### src/rtl/i2c_pkg.sv
// i2c_pkg: shared state encoding and I2C bit constants for the register sequencer
package i2c_pkg;
    typedef enum logic [3:0] {
        IDLE, S_ADDR, W_ADDR, S_REG, W_REG, S_WR, W_WR, S_RS, W_RS, S_RD, W_RD, S_STOP, ABORT, FIN
    } state_t;
    localparam logic ACK = 1'b0;
    localparam logic NACK = 1'b1;
    localparam int RW_BIT = 0;
    function automatic logic [7:0] addr_byte(input logic [6:0] dev, input logic rd);
        addr_byte = {dev, 1'b0};
        addr_byte[RW_BIT] = rd;
    endfunction
endpackage

### src/rtl/i2c_cmd_timer.sv
// i2c_cmd_timer: per-command watchdog; counts while enabled and saturates at TIMEOUT_CYC
module i2c_cmd_timer #(
    parameter int TIMEOUT_CYC = 200000
) (
    input  logic clk,
    input  logic reset,
    input  logic clr,
    input  logic en,
    output logic expired
);
    localparam int TW = $clog2(TIMEOUT_CYC + 1);
    logic [TW-1:0] cnt;
    assign expired = cnt == TW'(TIMEOUT_CYC);
    always_ff @(posedge clk or posedge reset)
        if (reset) cnt <= '0;
        else if (clr) cnt <= '0;
        else if (en && !expired) cnt <= cnt + 1'b1;
endmodule

### src/rtl/i2c_reg_sequencer.sv
// i2c_reg_sequencer: expands one register read/write request into the byte-level
// START/addr/reg/data/repeated-START/STOP command sequence for the I2C master.
module i2c_reg_sequencer
    import i2c_pkg::*;
#(
    parameter int MAX_LEN = 4,
    parameter int TIMEOUT_CYC = 200000,
    parameter int LEN_W = 3
) (
    input  logic                 clk,
    input  logic                 reset,
    input  logic                 req,
    input  logic                 rw,
    input  logic [6:0]           dev_addr,
    input  logic [7:0]           reg_addr,
    input  logic [LEN_W-1:0]     len,
    input  logic [8*MAX_LEN-1:0] wr_data,
    output logic [8*MAX_LEN-1:0] rd_data,
    output logic                 busy,
    output logic                 done,
    output logic                 err,
    output logic                 m_start,
    output logic                 m_stop,
    output logic                 m_write,
    output logic                 m_read,
    output logic [7:0]           m_data_in,
    output logic                 m_ack_in,
    input  logic                 m_done,
    input  logic                 m_busy,
    input  logic                 m_ack_err,
    input  logic [7:0]           m_data_out
);
    localparam int IW = MAX_LEN > 1 ? $clog2(MAX_LEN) : 1;
    state_t state;
    logic rw_q, err_f, tclr, expired, wait_st;
    logic [6:0] dev_q;
    logic [7:0] reg_q;
    logic [IW-1:0] idx, last;
    logic [MAX_LEN-1:0][7:0] wr_q, rd_q;
    logic [LEN_W-1:0] len_c;
    assign len_c = len == '0 ? LEN_W'(1) : (int'(len) > MAX_LEN ? LEN_W'(MAX_LEN) : len);
    assign rd_data = rd_q;
    assign wait_st = state inside {W_ADDR, W_REG, W_WR, W_RS, W_RD, S_STOP};
    // the count restarts whenever a command is issued, including STOP entered straight from a wait state
    i2c_cmd_timer #(.TIMEOUT_CYC(TIMEOUT_CYC)) u_timer (
        .clk, .reset, .clr(tclr || !wait_st), .en(wait_st), .expired
    );
    always_ff @(posedge clk or posedge reset) begin
        if (reset) begin
            state <= IDLE;
            {busy, done, err, m_start, m_stop, m_write, m_read, m_ack_in} <= '0;
            m_data_in <= '0;
            rd_q <= '0;
            wr_q <= '0;
            {rw_q, err_f, tclr} <= '0;
            dev_q <= '0;
            reg_q <= '0;
            idx <= '0;
            last <= '0;
        end else begin
            {m_start, m_write, m_read, done, tclr} <= '0;
            case (state)
                IDLE: if (req) begin
                    rw_q <= rw;
                    dev_q <= dev_addr;
                    reg_q <= reg_addr;
                    wr_q <= wr_data;
                    last <= IW'(len_c - 1'b1);
                    idx <= '0;
                    err_f <= 1'b0;
                    busy <= 1'b1;
                    {m_start, m_write} <= 2'b11;
                    m_data_in <= addr_byte(dev_addr, 1'b0);
                    state <= S_ADDR;
                end
                S_ADDR: if (m_busy) state <= W_ADDR; else {m_start, m_write} <= 2'b11;
                W_ADDR: if (m_done) state <= m_ack_err ? ABORT : S_REG; else if (expired) state <= ABORT;
                S_REG: begin
                    m_write <= 1'b1;
                    m_data_in <= reg_q;
                    state <= W_REG;
                end
                W_REG: if (m_done) state <= m_ack_err ? ABORT : rw_q ? S_RS : S_WR; else if (expired) state <= ABORT;
                S_WR: begin
                    m_write <= 1'b1;
                    m_data_in <= wr_q[idx];
                    state <= W_WR;
                end
                W_WR: if (m_done) begin
                    if (m_ack_err) state <= ABORT;
                    else if (idx == last) {state, m_stop, tclr} <= {S_STOP, 2'b11};
                    else {idx, state} <= {idx + 1'b1, S_WR};
                end else if (expired) state <= ABORT;
                S_RS: begin
                    {m_start, m_write} <= 2'b11;
                    m_data_in <= addr_byte(dev_q, 1'b1);
                    state <= W_RS;
                end
                W_RS: if (m_done) state <= m_ack_err ? ABORT : S_RD; else if (expired) state <= ABORT;
                S_RD: begin
                    m_read <= 1'b1;
                    m_ack_in <= idx == last ? NACK : ACK;
                    state <= W_RD;
                end
                W_RD: if (m_done) begin
                    rd_q[idx] <= m_data_out;
                    m_ack_in <= ACK;
                    if (idx == last) {state, m_stop, tclr} <= {S_STOP, 2'b11};
                    else {idx, state} <= {idx + 1'b1, S_RD};
                end else if (expired) {state, m_ack_in} <= {ABORT, ACK};
                // a stop that never completes still ends the transaction, flagged as an error
                S_STOP: if (!m_busy || expired) begin
                    m_stop <= 1'b0;
                    done <= 1'b1;
                    err <= err_f || m_busy;
                    state <= FIN;
                end
                ABORT: begin
                    err_f <= 1'b1;
                    m_stop <= 1'b1;
                    state <= S_STOP;
                end
                FIN: begin
                    err <= 1'b0;
                    busy <= 1'b0;
                    state <= IDLE;
                end
                default: state <= IDLE;
            endcase
        end
    end
endmodule

### config.mk
export PLATFORM = asap7
export DESIGN_NAME = i2c_reg_sequencer
export DESIGN_NICKNAME = d
export VERILOG_FILES = /design/src/rtl/i2c_pkg.sv /design/src/rtl/i2c_cmd_timer.sv /design/src/rtl/i2c_reg_sequencer.sv
export SDC_FILE = /design/constraint.sdc
export NUM_CORES = 1
export LEC_CHECK = 0
export BUFFER_PORTS_ARGS = -buffer_cell BUFx2_ASAP7_75t_R
export CORE_AREA = 1.5 1.5 16.1 16.3
export CORNER = TC
export CTS_CLUSTER_DIAMETER = 20
export DETAILED_ROUTE_END_ITERATION = 6
export DIE_AREA = 0 0 17.6 17.8
export HOLD_SLACK_MARGIN = 2.0
export PLACE_DENSITY = 0.66
export SYNTH_ARGS = -nofsm -noshare
export SYNTH_HDL_FRONTEND = slang
export SYNTH_SLANG_ARGS = --single-unit
### constraint.sdc
# times in ps, capacitances in fF
create_clock -name clk -period 760 [get_ports clk]
set_clock_uncertainty 20 [all_clocks]
set_input_delay 0 -clock clk [delete_from_list [all_inputs] [get_ports clk]]
set_output_delay 0 -clock clk [all_outputs]
set_load 0.5 [all_outputs]
==> metrics.yaml, run 1 <==
place.gp.congestion: 0.5362
yosysSeqAreaShare_pct: 50.32
num_antenna_cells: 0
ir_drop_v: 0.002551
die_w_um: 17.60
intPower_mw: 0.6449
clock-sinks: 124
vias: 8111
syn_avg_cell_area_um2: 0.1469
critPathMaxFanout: 54
core_um2: 212.6
comb_power_share_pct: 44.1
grt_pass1_vias: 7025
postCtsSetupRepairBufs: 0
area_delta_synth_final_pct: 47.34
avgViaCountPerCell: 6.149
crit_required_ps: 804
cp.depth: 6
drt_pass1_iterations: 4
cp_data_arrival_time_ps: 517
syn-instance-count: 636
layout-drive-gt1-share_pct: 53.67
period_share_pct: 62.26
yosys_warnings: 1
clk_path_buf_depth: 2
max_stage_delay_ps: 117
min_period_ps: 473.2
maxCapViolations: 0
p_switching_mw: 0.3507
synthDistinctLibCells: 34
max_freq_mhz: 2113
crit_end: "wr_q[9]"
root_buffer: "BUFx4"
drc: 0
port_buffers: 112
rsz0062_at_grt: "no"
critPathTopFamily: "buffers and inverters"
clk_latency_ps: 84
rows: 54
ys_ff_latch: 124
grt_util_all_layers_pct: 8.226
start_kind: "flop"
r2r-end: "wr_q[9]"
slew_violations: 0
cp_slowest_cell: "DFFASRHQNx1"
path_clk_slew_ps: 15
p_leak_nw: 100.7
min_path_type: "input port to flop"
htreeDepth: 4
ff2ff_path_depth: 6
cp_cell_sequence: "INVx1, OR4x1, BUFx3, NAND2x1, OA21x2, BUFx2"
drt_wl_total_um: 2354
slew_headroom_pct: 31.95
avgRoutedWirePerCell_um: 1.785
cp_num_buf_inv: 3
cts_buffers: 17
grt_pass1_wl_um: 3400
fin_nets: 1263
power_switching_share_pct: 35.22
hold_viol_final: 0
cts_tree: "built"
start_util_pct: 43.94
reg2reg_from: "state[1]"
drt_iter0_markers: 196
tightest_slew_ps: 217.8
grt_max_degree: 82
criticalPathCategory: "flop to flop"
utilization_pct: 64.75
mostFrequentLayoutCell: "BUFx2"
cp-end-kind: "flop"
power.density_nw_per_um2: 7234
ant_nets: 0
final.setup.tns_ps: 0
die-area_um2: 313.3
power_frac_seq_pct: 35.8
r2r_slack_ps: 287
synthesis.area_um2: 93.41
io_pins: 113
cp-startpoint: "state[1]"
setup-violations-final: 0
mostFrequentLayoutCells: "BUFx2 (456), DFFASRHQNx1 (124), TIEHIx1 (124), NAND2x1 (117), OA21x2 (97)"
grt.overflow.total: 0
die_h_um: 17.80
status: "completed"
p_clk_share_pct: 20.1
detailed_place_hpwl_um: 1375
[layout make-up]
class	count	area (um^2)
inverter	76	3.353
sequential	124	47.01
tap	108	3.149
clock inverter	14	1.589
tie	124	5.424
clock buffer	18	3.572
fill	1057	74.94
timing repair buffer	459	33.50
multi-input combinational	396	40.04
[stage by stage]
step	std cells	worst slack [ps]	hold WS [ps]	total power [mW]	area [um^2]
after global routing	1319	270.5	1.519	1.031	137.6
after CTS	1171	299.0	-63.84	0.9703	126.8
after floorplan	759	406.8	-11.73	0.6503	98.79
final	1319	286.8	4.295	0.9957	137.6
after global placement	943	324.3	7.059	0.7079	107.4
after detailed placement	943	313.4	7.262	0.7098	107.4
[registers in the layout, summed over array words and instances (netlist names), 2 cells and up]
| register | count |
|---|---|
| rd_data | 32 |
| dev_q | 7 |
| m_data_in | 8 |
| wr_q | 32 |
| last | 2 |
| idx | 2 |
| reg_q | 8 |
| state | 4 |
| u_timer.cnt | 18 |
[cells by family (layout without fill, tap and decap cells)]
group / Yosys count / count (layout) / synth area share, %
and+or+nand+nor: 208 / 208 / 19.87
other: 1 / 124 / 0.04682
xor gates and xnor gates: 10 / 10 / 1.732
AOI/OAI and AO/OA: 178 / 178 / 21.26
DFF: 124 / 124 / 50.32
buffers and inverters: 115 / 567 / 6.774
[worst min-delay path by stage]
stage / startpoint / endpoint / slack [ps] / depth (start not counted)
2_1_floorplan: m_busy / m_write / -12 / 2
3_3_place_gp: wr_data[30] / wr_q[30] / 7 / 2
3_5_place_dp: wr_data[14] / wr_q[14] / 7 / 2
4_1_cts: len[2] / last[0] / -64 / 3
5_1_grt: wr_data[17] / wr_q[17] / 2 / 7
6_report: wr_data[17] / wr_q[17] / 4 / 7
[tightest hold or removal path: stages]
cell,delay [ps]
BUFx2,15
BUFx2,17
BUFx2,17
BUFx2,17
BUFx2,17
OA21x2,22
BUFx2,17
[power by group through the flow]
stage | Sequential (mW) | Clock, mW | Combinational (mW)
floorplan | 0.334 | 0 | 0.317
global placement | 0.361 | 0 | 0.347
detailed placement | 0.359 | 0 | 0.351
CTS | 0.356 | 0.202 | 0.413
global route | 0.362 | 0.208 | 0.461
finish | 0.357 | 0.200 | 0.439
[timing repair]
action                    CTS  global route
hold buffers              196           148
hold endpoints to repair  183           150
gates resized for setup     0             0
[layer usage]
metal / vias to the layer above / wire [um] / global-route usage (%)
M4: 86 / 217 / 2.080
M3: 474 / 1201 / 15.99
M6: 0 / 0 / 0
M2: 4432 / 853 / 19.78
M7: - / 0 / 0
M5: 0 / 82 / 2.590
M1: 3119 / - / -
[synthesized netlist by cell type]
cell / n / area (um^2)
OR5x1: 5 / 0.5832
OA33x2: 1 / 0.1458
OAI21x1: 14 / 1.633
AND5x1: 1 / 0.1166
AOI22x1: 3 / 0.4374
BUFx3: 6 / 0.5249
AO21x1: 18 / 1.575
XNOR2x1: 1 / 0.1750
XOR2x2: 5 / 0.8019
DFFASRHQNx1: 124 / 47.01
OR3x1: 14 / 1.225
AND2x2: 19 / 1.662
AND3x2: 1 / 0.1021
AOI211x1: 2 / 0.3499
OA31x2: 2 / 0.4374
AND4x1: 2 / 0.2041
AOI221x1: 1 / 0.2041
AO221x1: 10 / 1.458
OA21x2: 97 / 9.900
BUFx2: 32 / 2.333
OAI22x1: 7 / 1.021
AO22x1: 1 / 0.1312
INVx1: 76 / 3.324
AO32x1: 3 / 0.3499
TIEHIx1: 1 / 0.04374
OR4x1: 10 / 1.021
NAND2x1: 117 / 10.24
XNOR2x2: 4 / 0.6415
OR2x2: 12 / 1.050
AND3x1: 20 / 1.750
BUFx6f: 1 / 0.1458
OA211x2: 17 / 1.983
AOI21x1: 2 / 0.2333
NOR2x1: 7 / 0.6124
Power figures use the tool's default switching activity.
==> inputs of run 2 (changes only) <==
Settings changed: ABC_AREA from default to 1, CORE_AREA 1.5 1.5 16.1 16.3 to 1.5 1.5 16.3 16.5, DIE_AREA 0 0 17.6 17.8 to 0 0 17.8 18, PLACE_DENSITY 0.66 to 0.69.
Clock period 760 ps to 410 ps, I/O delays scaled along.
==> metrics.yaml, run 2 <==
avgViaCountPerCell: 5.897
drt_wl_total_um: 2495
hold_viol_final: 0
setup-violations-final: 0
r2r_slack_ps: 57
drc: 0
grt_max_degree: 63
status: "completed"
utilization_pct: 65.70
grt_pass1_wl_um: 3426
busiest_layer: "M2"
htreeDepth: 4
clk_latency_ps: 85
finalWorstSetupSlack_ps: 57.09
syn-instance-count: 706
crit_required_ps: 467
min_path_type: "input port to flop"
ys_top_cells_by_area: "DFFASRHQNx1 (49%), NOR2x1 (11%), AO21x1 (8.7%)"
instances_no_fill: 1439
ys_async_sr_fraction_pct: 100.0
cts_buffers: 17
power.density_nw_per_um2: 13940
ys_top_cells_by_count: "INVx1 (136), DFFASRHQNx1 (124), NOR2x1 (117), AO21x1 (96), NAND2x1 (45)"
root_buffer: "BUFx4"
grt.overflow.total: 0
maxCapViolations: 0
yosysSeqAreaShare_pct: 48.65
syn_avg_cell_area_um2: 0.1369
path_clk_slew_ps: 15
min_period_ps: 352.9
critPathMaxFanout: 38
grt_util_all_layers_pct: 8.142
period_share_pct: 86.08
ir_drop_v: 0.004164
cts_resized: 0
layout-drive-gt1-share_pct: 44.54
ff2ff_path_depth: 7
clk_path_buf_depth: 2
mostFrequentLayoutCell: "BUFx2"
grtUsagem4_pct: 2.458
rows: 55
cp_data_arrival_time_ps: 409
cp-startpoint: "state[0]"
grtUsagem3_pct: 17.06
place.detailed.instances: 1033
whs_endpoint: "m_data_in[3]"
synth_top_area_share_pct: 48.65
final.setup.tns_ps: 0
grt_pass1_vias: 7240
synth_most_common_cell: "INVx1"
cp-end-kind: "flop"
avgRoutedWirePerCell_um: 1.734
synthesis.area_um2: 96.62
dp_slack_ps: 85.13
fin_hold_ws_ps: 3.025
port_buffers: 112
start_kind: "flop"
fin_nets: 1381
grtUsagem2_pct: 17.74
mostFrequentLayoutCells: "BUFx2 (487), INVx1 (135), DFFASRHQNx1 (124), TIEHIx1 (124), NOR2x1 (117)"
reg2reg_from: "state[0]"
yosysTopAreaCell: "DFFASRHQNx1"
tightest_slew_ps: 151.6
num_antenna_cells: 0
criticalPathCategory: "flop to flop"
synthDistinctLibCells: 31
hp-start: "dev_addr[2]"
ys_ff_latch: 124
clock-sinks: 124
area_delta_synth_final_pct: 48.86
die_w_um: 17.80
slew_violations: 0
drt_iter0_markers: 192
yosys_warnings: 1
die_h_um: 18
synthFlopType: "DFFASRHQNx1"
ant_nets: 0
rsz0062_at_grt: "no"
place.gp.congestion: 0.5239
holdPathStages: 8
detailed_place_hpwl_um: 1431
die-area_um2: 320.4
io_pins: 113
drt_pass1_iterations: 4
vias: 8486
max_freq_mhz: 2834
r2r-end: "wr_q[3]"
cts_tree: "built"
start_util_pct: 44.14
p_leak_nw: 103.2
slew_headroom_pct: 52.64
core_um2: 218.9
-- run 2: power breakdown --
group          leakage [nW]  internal, mW  switching [mW]
registers              21.4         0.545           0.118
clock network          7.00         0.209           0.165
logic                  74.8         0.490           0.478
total                   103          1.24           0.761
-- run 2: worst max path at each step --
stage,endpoint,slack [ps],cells past startpoint
floorplan,busy,57,1
global placement,m_stop,92,9
global route,wr_q[11],49,7
CTS,wr_q[19],64,7
finish,wr_q[3],57,7
detailed placement,wr_q[0],85,6
-- run 2: per-layer routing --
| metal | part of all wire (%) | up-vias | routed length (um) |
|---|---|---|---|
| M1 | - | 3296 | - |
| M2 | 33 | 4556 | 829 |
| M3 | 54 | 552 | 1350 |
| M4 | 9.3 | 82 | 232 |
| M5 | 3.3 | 0 | 82 |
| M6 | 0 | 0 | 0 |
| M7 | 0 | - | 0 |
-- run 2: what timing repair did --
action                                 CTS  global route
setup buffers                            0             0
hold buffers                           214           160
setup endpoints to repair                0             0
endpoints found under the hold margin  161           125
-- run 2: worst max-delay path, cell delays in order (launching register included) --
cell	delay, ps
DFFASRHQNx1	96
NAND2x2	29
INVx2	19
AND3x1	36
BUFx3	63
NOR2x1	24
AO21x1	26
BUFx2	20
-- run 2: area by class of cell --
class / instances / area, um^2
flip-flops and latches: 124 / 47.01
repair buffers: 491 / 36.09
tie cells: 124 / 5.424
multi-input cells: 416 / 40.56
fillers: 1078 / 75.09
inverters: 142 / 6.401
well taps: 110 / 3.208
clock inverters: 11 / 1.225
clock buffers: 21 / 3.922
-- run 2: cells by family after synthesis --
kind of cell / count (synthesis) / synth area share (%)
other cells: 1 / 0.04527
flops: 124 / 48.65
buf+inv: 165 / 9.325
xor+xnor: 4 / 0.6640
simple gates: 235 / 22.54
compound gates: 177 / 18.77
-- run 2: through the flow --
step / cell area (um^2) / power (mW)
after detailed placement: 111.3 / 1.438
after global placement: 111.3 / 1.432
final: 143.8 / 2.005
after global routing: 143.8 / 2.075
after floorplan: 102.0 / 1.318
after CTS: 132.1 / 1.944
==> inputs of run 3 (changes only) <==
Settings changed: PLACE_DENSITY 0.69 to 0.66.
Clock period 410 ps to 330 ps, I/O delays scaled along.
==> metrics.yaml, run 3 (synthesis gave the netlist of run 2 again) <==
drt_iter0_markers: 147
r2r_slack_ps: 4
hp-start: "rw"
cp_data_arrival_time_ps: 380
clk_path_buf_depth: 2
mostFrequentLayoutCell: "BUFx2"
place.gp.congestion: 0.5397
clk_latency_ps: 84
reg2reg_from: "state[1]"
comb_power_share_pct: 46.1
dp_slack_ps: 18.68
path_clk_slew_ps: 15
cp-end-kind: "flop"
ff2ff_path_depth: 6
slew_headroom_pct: 44.14
avgViaCountPerCell: 5.873
layout-drive-gt1-share_pct: 44.84
ant_nets: 0
grt_util_all_layers_pct: 8.348
root_buffer: "BUFx4"
rsz0062_at_grt: "no"
crit_required_ps: 385
drc: 0
cts_tree: "built"
die_w_um: 17.80
fin_hold_ws_ps: 5.809
cp_slowest_cell: "DFFASRHQNx1"
routed.top_layer: "M5"
min_period_ps: 325.5
max_freq_mhz: 3072
min_path_type: "input port to flop"
r2r-end: "wr_q[23]"
slew_violations: 0
start_kind: "flop"
wl_m3_um: 1328
die-area_um2: 320.4
drt_pass1_iterations: 4
instances_no_fill: 1446
maxCapViolations: 0
num_antenna_cells: 0
cts_buffers: 17
core_um2: 218.9
setup-violations-final: 0
power.density_nw_per_um2: 16550
die_h_um: 18
drt-m2-wl_um: 888
cp_cell_sequence: "NAND2x2, INVx2, AND3x1, BUFx10, NOR2x1, AO21x1"
grt_max_degree: 67
clock-sinks: 124
avgRoutedWirePerCell_um: 1.754
finalWorstSetupSlack_ps: 4.498
whs_endpoint: "rw_q"
power_switching_share_pct: 38.04
tightest_slew_ps: 178.8
grt_pass1_wl_um: 3512
p_leak_nw: 105.0
drt_wl_total_um: 2537
io_pins: 113
hold_viol_final: 0
max_stage_delay_ps: 89
fin_nets: 1389
placed_cell_area_um2: 112.2
critPathMaxFanout: 66
ir_drop_v: 0.005340
final.setup.tns_ps: 0
grt.overflow.total: 0
fin_area_um2: 144.9
rows: 55
dr_wl_m4_um: 246
area_delta_synth_final_pct: 49.92
holdPathStages: 7
vias: 8492
utilization_pct: 66.17
fillCellCount: 1059
p_switching_mw: 0.9121
start_util_pct: 44.14
mostFrequentLayoutCells: "BUFx2 (485), INVx1 (135), DFFASRHQNx1 (124), TIEHIx1 (124), NOR2x1 (117)"
htreeDepth: 4
place.detailed.instances: 1041
detailed_place_hpwl_um: 1448
port_buffers: 112
p_clk_share_pct: 19.9
grt_pass1_vias: 7362
p_total_mw: 2.398
period_share_pct: 98.64
intPower_mw: 1.486
power_frac_seq_pct: 34.0
status: "completed"
cts_resized: 0
criticalPathCategory: "flop to flop"
==> run 3: critical path: cells and delay by family, from the launching register on <==
kind                   cells  cell delay [ps]
AOI/OAI and AO/OA          1               26
and+or+nand+nor            3               94
buffers and inverters      2               60
DFF                        1               89
==> run 3: cell type report <==
type                       count  area (um^2)  area share [%]
multi-input combinational    416        40.56           28.00
inverter                     142        6.401           4.419
clock buffer                  21        4.155           2.869
tie                          124        5.424           3.744
sequential                   124        47.01           32.45
timing repair buffer         499        36.93           25.50
tap                          110        3.208           2.214
clock inverter                10        1.166          0.8052
==> run 3: how the worst max path moves through the flow <==
stage | depth (start not counted) | end | start | slack (ps)
floorplan | 9 | m_stop | state[3] | 25
global placement | 9 | m_stop | state[0] | 24
detailed placement | 9 | m_stop | state[0] | 19
CTS | 8 | err | state[2] | 11
global route | 8 | err | state[2] | 0.6
finish | 6 | wr_q[23] | state[1] | 4
==> run 3: layer usage <==
metal | global-route usage [%] | vias to the layer above
M4 | 2.458 | 88
M2 | 18.81 | 4560
M5 | 2.424 | 0
M1 | - | 3311
M6 | 0 | 0
M7 | 0 | -
M3 | 17.10 | 533
==> run 3: what timing repair did <==
action | 4_1_cts | 5_1_grt
setup buffers | 0 | 1
setup endpoints to repair | 0 | 2
hold buffers | 216 | 157
endpoints found under the hold margin | 229 | 41
==> run 3: power by group through the flow <==
stage                     combinational, mW  clock, mW  sequential, mW
after global routing                   1.16      0.498           0.825
after detailed placement              0.982          0           0.822
after global placement                0.973          0           0.822
final                                  1.10      0.478           0.815
after CTS                              1.05      0.481           0.815
after floorplan                       0.833          0           0.803
